===== src/rtl/meter_display_ctrl.sv =====
// rtl/meter_display_ctrl.sv - parking-meter time keeping, BCD conversion and blinking 4-digit display
module meter_display_ctrl #(
   parameter int SCAN_DIV   = 100000,
   parameter int LOW_THRESH = 200,
   parameter int MAX_TIME   = 9999
) (
   input  logic        fastclk,
   input  logic        rst_n,
   input  logic        sec_tick,
   input  logic        blink_in,
   input  logic        add_req,
   input  logic [13:0] add_amt,
   output logic [13:0] time_left,
   output logic        expired,
   output logic [3:0]  an,
   output logic [6:0]  seg
);
   localparam int CW = (SCAN_DIV > 1) ? $clog2(SCAN_DIV) : 1;

   typedef enum logic [1:0] {S_IDLE, S_SHIFT, S_DONE} state_t;

   logic [13:0]   r_time;
   logic          r_expired;
   state_t        r_state;
   state_t        w_state_nxt;
   logic          w_start;
   logic [13:0]   r_bin;
   logic [13:0]   r_last;
   logic [15:0]   r_bcd;
   logic [15:0]   r_digits;
   logic [3:0]    r_iter;
   logic [CW-1:0] r_scan_cnt;
   logic [1:0]    r_digit_idx;
   logic [3:0]    r_an;
   logic [6:0]    r_seg;

   logic [14:0]   w_sum;
   logic [13:0]   w_base;
   logic [13:0]   w_time_nxt;
   logic [15:0]   w_adj;
   logic [3:0]    w_digit;
   logic          w_blank;

   function automatic logic [6:0] f_seg(input logic [3:0] d);
      case (d)
         4'd0:    f_seg = 7'b1000000;
         4'd1:    f_seg = 7'b1111001;
         4'd2:    f_seg = 7'b0100100;
         4'd3:    f_seg = 7'b0110000;
         4'd4:    f_seg = 7'b0011001;
         4'd5:    f_seg = 7'b0010010;
         4'd6:    f_seg = 7'b0000010;
         4'd7:    f_seg = 7'b1111000;
         4'd8:    f_seg = 7'b0000000;
         4'd9:    f_seg = 7'b0010000;
         default: f_seg = 7'b1111111;
      endcase
   endfunction

   // Saturating add happens before the tick decrement when both arrive together.
   always_comb begin
      w_sum  = {1'b0, r_time} + {1'b0, add_amt};
      w_base = r_time;
      if (add_req)
         w_base = (w_sum > 15'(MAX_TIME)) ? 14'(MAX_TIME) : w_sum[13:0];
      w_time_nxt = w_base;
      if (sec_tick)
         w_time_nxt = (w_base != 14'd0) ? w_base - 14'd1 : 14'd0;
   end

   always_ff @(posedge fastclk or negedge rst_n) begin
      if (!rst_n) begin
         r_time    <= 14'd0;
         r_expired <= 1'b1;
      end else begin
         r_time    <= w_time_nxt;
         r_expired <= (w_time_nxt == 14'd0);
      end
   end

   always_comb begin
      w_state_nxt = r_state;
      w_start     = 1'b0;
      case (r_state)
         S_IDLE: begin
            if (r_time != r_last) begin
               w_state_nxt = S_SHIFT;
               w_start     = 1'b1;
            end
         end
         S_SHIFT: if (r_iter == 4'd13) w_state_nxt = S_DONE;
         S_DONE:  w_state_nxt = S_IDLE;
         default: w_state_nxt = S_IDLE;
      endcase
   end

   always_comb begin
      w_adj = r_bcd;
      for (int k = 0; k < 4; k++)
         if (r_bcd[k*4 +: 4] >= 4'd5) w_adj[k*4 +: 4] = r_bcd[k*4 +: 4] + 4'd3;
   end

   always_ff @(posedge fastclk or negedge rst_n) begin
      if (!rst_n) begin
         r_state  <= S_IDLE;
         r_bin    <= 14'd0;
         r_last   <= 14'd0;
         r_bcd    <= 16'd0;
         r_digits <= 16'd0;
         r_iter   <= 4'd0;
      end else begin
         r_state <= w_state_nxt;
         if (w_start) begin
            r_bin  <= r_time;
            r_last <= r_time;
            r_bcd  <= 16'd0;
            r_iter <= 4'd0;
         end else if (r_state == S_SHIFT) begin
            r_bcd  <= {w_adj[14:0], r_bin[13]};
            r_bin  <= {r_bin[12:0], 1'b0};
            r_iter <= r_iter + 4'd1;
         end else if (r_state == S_DONE) begin
            r_digits <= r_bcd;
         end
      end
   end

   always_comb begin
      case (r_digit_idx)
         2'd0:    w_digit = r_digits[3:0];
         2'd1:    w_digit = r_digits[7:4];
         2'd2:    w_digit = r_digits[11:8];
         default: w_digit = r_digits[15:12];
      endcase
      w_blank = (r_time < 14'(LOW_THRESH)) && !blink_in;
   end

   // Scan keeps running while blanked so the digit phase is undisturbed.
   always_ff @(posedge fastclk or negedge rst_n) begin
      if (!rst_n) begin
         r_scan_cnt  <= '0;
         r_digit_idx <= 2'd0;
         r_an        <= 4'b1111;
         r_seg       <= 7'b1111111;
      end else begin
         if (r_scan_cnt == CW'(SCAN_DIV - 1)) begin
            r_scan_cnt  <= '0;
            r_digit_idx <= r_digit_idx + 2'd1;
         end else begin
            r_scan_cnt <= r_scan_cnt + 1'b1;
         end
         if (w_blank) begin
            r_an  <= 4'b1111;
            r_seg <= 7'b1111111;
         end else begin
            r_an  <= ~(4'b0001 << r_digit_idx);
            r_seg <= f_seg(w_digit);
         end
      end
   end

   assign time_left = r_time;
   assign expired   = r_expired;
   assign an        = r_an;
   assign seg       = r_seg;
endmodule


===== config.mk =====
export PLATFORM = ihp-sg13g2
export DESIGN_NAME = meter_display_ctrl
export DESIGN_NICKNAME = d
export VERILOG_FILES = /design/src/rtl/meter_display_ctrl.sv
export SDC_FILE = /design/constraint.sdc
export NUM_CORES = 1
export LEC_CHECK = 0
export ABC_AREA = 1
export BUFFER_PORTS_ARGS = -buffer_cell sg13g2_buf_2
export CAP_MARGIN = 10
export CORE_ASPECT_RATIO = 0.9
export CORE_UTILIZATION = 60
export DETAILED_ROUTE_END_ITERATION = 6
export PLACE_DENSITY = 0.82
export SYNTH_ARGS = -nofsm -noshare
export SYNTH_HDL_FRONTEND = slang
export SYNTH_SLANG_ARGS = --single-unit

===== constraint.sdc =====
create_clock -name fastclk -period 3.4 [get_ports fastclk]
set_clock_uncertainty 0.2 [all_clocks]
set_input_delay 0.68 -clock fastclk [delete_from_list [all_inputs] [get_ports fastclk]]
set_output_delay 0.68 -clock fastclk [all_outputs]
set_load 0.005 [all_outputs]

**Word-level counts from Yosys, hierarchy flattened**

Memories as Yosys holds them, arrays and structs flattened.
Cells that the tools add are included.

- Shift-type cells: 1
- Reductions and logical operators: 9
- Bitwise operators: 3
- Order comparisons: 6
- Eq/ne operators: 9
- Add/subtract/negate cells: 9
- Mux-type cells: 23

Operators by type and width:

| cell | count |
|---|---|
| two-way mux 14 bit | 6 |
| two-way mux 16 bit | 2 |
| two-way mux 4 bit | 6 |
| adder 17 x 1 -> 17 bit, second input constant | 1 |
| equality test 17 bit, second input constant | 1 |
| two-way mux 17 bit | 1 |
| >= comparator 4 x 3 -> 1 bit, second input constant | 4 |
| adder 14 x 14 -> 15 bit | 1 |
| greater-than comparator 15 x 14 -> 1 bit, second input constant | 1 |
| zero test 14 bit | 1 |
| < comparator 14 x 8 -> 1 bit, second input constant | 1 |
| inequality test 14 bit | 1 |
| nonzero test 14 bit | 1 |
| subtractor 14 x 1 -> 14 bit, second input constant | 1 |
| adder 4 x 2 -> 4 bit, second input constant | 3 |
| case mux 4 bit (3 select lines) | 1 |
| two-way mux 7 bit | 1 |
| adder 4 x 1 -> 4 bit, second input constant | 1 |
| equality test 2 x 1 -> 1 bit, second input constant | 2 |
| equality test 2 bit, second input constant | 2 |
| equality test 4 bit, second input constant | 1 |
| zero test 2 bit | 2 |
| two-way mux 2 bit | 2 |
| inequality test 2 bit, second input constant | 2 |
| other kinds (13) | 15 |

- Output and inout port bits: 26
- Memory bits (read-only): 112
- Input bits: 19
- Memories kept: 1
- Register bits: 111
- Logic and storage cells: 73

Memories:

| name | words | width | rd ports | clocked after Yosys merged registers in | write ports | RTL line | text |
|---|---|---|---|---|---|---|---|
| (name not given) | 16 | 7 | 1 | 0 | 0 | 45 | `case (d)` |

**Depth between registers and ports, before layout**

- Depth in word-level cells: 8
- Mapped depth: 31
- Depth with buffers taken out: 30

**Worst setup path before layout**

No wires, ideal clock.

- Path kind: input-to-reg
- From: input port add_amt[0]
- To: register r_expired, in the netlist expired
- Stages: 29
- Path slack: 356 ps
- Setup time: 119 ps
- Buffers on the path: 1
- Data arrival time: 2725 ps
- Data required time: 3081 ps
- Path through: nand2_2 o21ai_1 nand2_2 nand3_1 nand3_1 nand2_2 nand3_1 nand2_2 nand3_1 nand2_2 nand3_1 nand2_2 nand3_1 nand2_2 nand3_1 nand2_2 nand2_2 nand2_2 nand3_1 nor2_2 buf_8 inv_4 nor2_2 nand2_2 nand2_2 nor2b_1 nand2_1 nor2_2 nand2_2

- Longest elaborated chain between the ends: 8
- Elaborated cells between the ends (all ways): 9
- Classes of those cells: add/sub: 2; order compare: 1; mux: 4; reduce/logical: 2

RTL lines:

| element | RTL line | text |
|---|---|---|
| start, declared | 12 | `input logic [13:0] add_amt,` |
| adder 14 x 14 -> 15 bit * | 62 | `w_sum = {1'b0, r_time} + {1'b0, add_amt};` |
| greater-than comparator 15 x 14 -> 1 bit | 65 | `w_base = (w_sum > 15'(MAX_TIME)) ? 14'(MAX_TIME) : w_sum[13:0];` |
| two-way mux 14 bit * | 65 |  |
| two-way mux 14 bit * | 64 | `if (add_req)` |
| subtractor 14 x 1 -> 14 bit or nonzero test 14 bit (tied branches) | 68 | `w_time_nxt = (w_base != 14'd0) ? w_base - 14'd1 : 14'd0;` |
| two-way mux 14 bit | 68 |  |
| two-way mux 14 bit * | 67 | `if (sec_tick)` |
| zero test 14 bit * | 77 | `r_expired <= (w_time_nxt == 14'd0);` |
| end signal, assigned | 77 |  |
| end, declared | 23 | `logic r_expired;` |

Mark *: on every way between the ends. The rest lies on a longest branch, timed or not.
A chain may end at the register's enable or synchronous reset.

**Worst setup path in the final report**

Same ends and word-level chain as after synthesis.

==> impl_summary.md <==
Clock network
In this run the number of H-tree levels came out at 4. The clock latency at the later pin of the worst-skew pair is 0.30 ns. The clock-pin slew on the worst setup and hold paths is around 0.030 ns. The cell at the root of the clock tree is buf_8. The sink count of the clock tree is 111. The maximum number of buffers from clock root to sink is 2. Counting the buffers created by CTS gives 17. TritonCTS built the clock tree.

Power
The leakage power of the design is 405.0 nW. The clock share of power is approximately a fifth. Across the VDD grid, the largest voltage drop is between 0.007 and 0.008 V. Net switching is between 30 and 40% of the power.

Internal power comes to between 3 and 4 mW. Summed over all nets, the switching power comes to 1.624 mW. Sequential cells burn approximately half of the power. Dividing total power by cell area gives a power density of roughly 430 nW/um2.

Combinational logic burns 30.5% of the power.

STA
The clock period could shrink to ~3.2 ns. The number of max-fanout violations in the final report was 1. The worst slew slack as a fraction of its limit is 86.65%. For the pin with the worst max-slew slack, the measured transition is 0.3347 ns.

The final number of hold-violating endpoints is 0. For this run, the top clock speed supported by timing is 0.3079 GHz. The max-slew violation total from the final report was 0. The count of endpoints failing setup in the final report is 0. The tightest hold path in the finished design has a slack of 0.07100 ns. The final worst-path cycle share is 95.53%.

Setup path
The cell with the largest stage delay on the worst path is nand3_1. STA puts the critical path data arrival time at 3.22 ns. Across all register-to-register paths, the minimum setup slack is approximately 0.32 ns. In this run the critical register-to-register path is captured at expired$_DFF_PN1_. The beginning of the worst register-to-register path is time_left[2]$_DFF_PN0_. Data on the critical path is required at its endpoint by 3.37 ns.

The type of the setup path with the least slack is primary input to flip-flop. The startpoint type of the worst setup path is a primary input. For this run, the slowest stage of the critical path takes 0.15 ns. The most numerous cell on the critical path is nand2_2. The length in cells of the worst reg-to-reg path is 28. The peak fanout along the critical path is 7. The worst setup path is captured at a flip-flop.

GRT
Global routing finished with a remaining overflow of 0. The first global-routing pass estimated between 30000 and 40000 um of wire. The pin count of the biggest net entering global routing is 17. The total routing usage reported by global routing is 9.855%. The number of antenna violations at the first check in global routing is 0.

The number of global-route vias before repair is between 5000 and 6000.

Worst hold path
Along the worst hold path, the cell count comes to 1. The type of the worst min-delay path is flip-flop to flip-flop. The terminating pin of the worst hold path is r_scan_cnt[0]$_DFF_PN0_. The worst hold path begins at r_scan_cnt[0]$_DFF_PN0_.

Yosys
The number of standard cells after synthesis is around 800. The distinct cell type count after synthesis is 27. For this run, the leading register cell type out of synthesis is dfrbpq_1. The number of nets in the synthesized netlist is roughly 820. By area the synthesized netlist is led by dfrbpq_1, nand2_1, inv_1. The mean area per synthesized cell is 13.91 um2. dfrbpq_1 takes more of the synthesized area than any other cell.

The number of warnings printed during yosys synthesis is 1. The share of the Yosys chip area taken by registers is 48.97%. The cell area after synthesis is around 11000 um2. The fraction of synthesized cell area taken by the top area cell type is 48.97%. The most common cell in the synthesized netlist is nand2_1.

By count the netlist is led by nand2_1, inv_1, dfrbpq_1, o21ai_1, nor2_1. In this run, synthesis produced a sequential element count of 111.

Route
Dividing the detail-routed wire length by the instance count gives 22.82 um. The violation count after the first detailed-route iteration is 453. Once detail routing completed, the nets flagged for antenna violations numbered 0. For this run, design rule violations remaining after detail routing come to 0. The total length of routed wires is 20540 um. The via-per-instance ratio is 6.092.

The first TritonRoute pass finished after 5 iterations. The total number of vias is around 5500.

Floorplanning
The y dimension of the die is 164.1 um. The floorplan has 33 rows. The core footprint is 17840 um2. The initial cell density of the core is between 60 and 70%. The I/O pin total is between 40 and 50. The overall die area is 29270 um2. The floorplan step set the die width to between 150 and 200 um. Tap insertion was completed with 0 tapcells.

Final layout
Of the cells placed in the final design, the portion with a size suffix greater than 1 is 13.22%. The net count reported at finish is 920. In the final layout, the multi-input gates occupy 4805 um2. Across the whole layout, storage elements account for ~5400 um2. Once layout is complete, the utilization of the core stands at between 70% and 80%. The layout overhead on the synthesized area is 13.14%.

The count of inserted antenna diode cells is 0. The number of filler cells placed in the layout is 862.

Placement
The number of port buffers is 44. The placed wire-length estimate is 15820 um. Routability-driven placement finished with a final weighted congestion of 0.5073.

Outcome
The flow ran to the end, but the final reports show violations. The checks that failed: max-fanout violations.

Run
Across the run, the number of max-cap violations was 0.
-- cells in the final DEF (no fill, tap or decap), types with 16 or more instances in the layout --
master,instances
a22oi_1,20
buf_1,51
buf_16,16
buf_2,47
dfrbpq_1,111
inv_1,132
nand2_1,179
nand2_2,31
nand3_1,57
nor2_1,56
o21ai_1,71
-- worst max-delay path by stage --
stage / from / to / slack, ns / depth (start not counted)
final: add_amt[0] / expired$_DFF_PN1_ / 0.15 / 30
after floorplan: add_amt[0] / expired$_DFF_PN1_ / 0.36 / 29
after global placement: add_amt[0] / expired$_DFF_PN1_ / -0.01 / 29
after CTS: add_amt[0] / expired$_DFF_PN1_ / 0.18 / 30
after detailed placement: add_amt[0] / expired$_DFF_PN1_ / -0.11 / 30
after global routing: add_amt[0] / expired$_DFF_PN1_ / -0.1 / 32
-- sequential cells by signal, indices dropped and copies added, names as in the netlist --
name / count
r_scan_cnt: 17
r_bcd: 16
r_digits: 16
r_bin: 14
r_last: 14
time_left: 14
seg: 7
an: 4
r_iter: 4
r_digit_idx: 2
r_state: 2
expired: 1
-- per-layer routing --
metal / vias up / wire [um] / global-route usage [%]
Metal2: 2450 / 10680 / 24.50
Metal1: 2834 / - / -
Metal5: - / 53 / 0
Metal4: 5 / 936 / 0.3256
Metal3: 194 / 8862 / 15.56
-- per-stage QoR --
step	instances	power [mW]	cell area, um2	setup WS [ns]	setup TNS [ns]
finish	900	5.391	12560	0.1521	0
detailed placement	870	4.257	11670	-0.1082	-0.1502
global route	900	5.701	12560	-0.09727	-0.09727
global placement	870	4.167	11670	-0.01180	-0.01180
floorplan	798	3.751	11100	0.3564	0
CTS	888	5.347	12430	0.1817	0
-- layout make-up --
class	instances	share of cell area (%)
Sequential cell	111	43.28
Clock buffer	17	5.965
Multi-Input combinational cell	538	38.24
Inverter	133	5.820
Timing Repair Buffer	100	6.644
Clock inverter	1	0.04333
-- critical path: cells and delay by family --
family	cells	cell delay, ns
AO/OA/AOI/OAI	1	0.13
XOR/XNOR	1	0.14
buffers and inverters	4	0.31
AND/OR/NAND/NOR	24	1.96
-- logic make-up (layout without fill, tap and decap cells) --
family,Yosys count,in the layout,synth area share (%)
DFF,111,111,48.97
AOI/OAI and AO/OA,120,120,10.68
buffers and inverters,149,251,8.072
xor gates and xnor gates,22,22,2.876
and+or+nand+nor,396,396,29.40
-- repair_timing --
item / in CTS / in global routing
resized for setup: 0 / 11
hold buffers: 0 / 0
setup buffers: 0 / 12
setup endpoints to repair: 0 / 3
-- power by group through the flow --
stage,logic [mW],clock network (mW),registers [mW]
4_1_cts,1.59,1.08,2.68
3_5_place_dp,1.56,0,2.70
3_3_place_gp,1.49,0,2.68
5_1_grt,1.85,1.12,2.73
2_1_floorplan,1.14,0,2.61
6_report,1.65,1.06,2.68
Note: power is estimated with default switching activity, not from simulation.
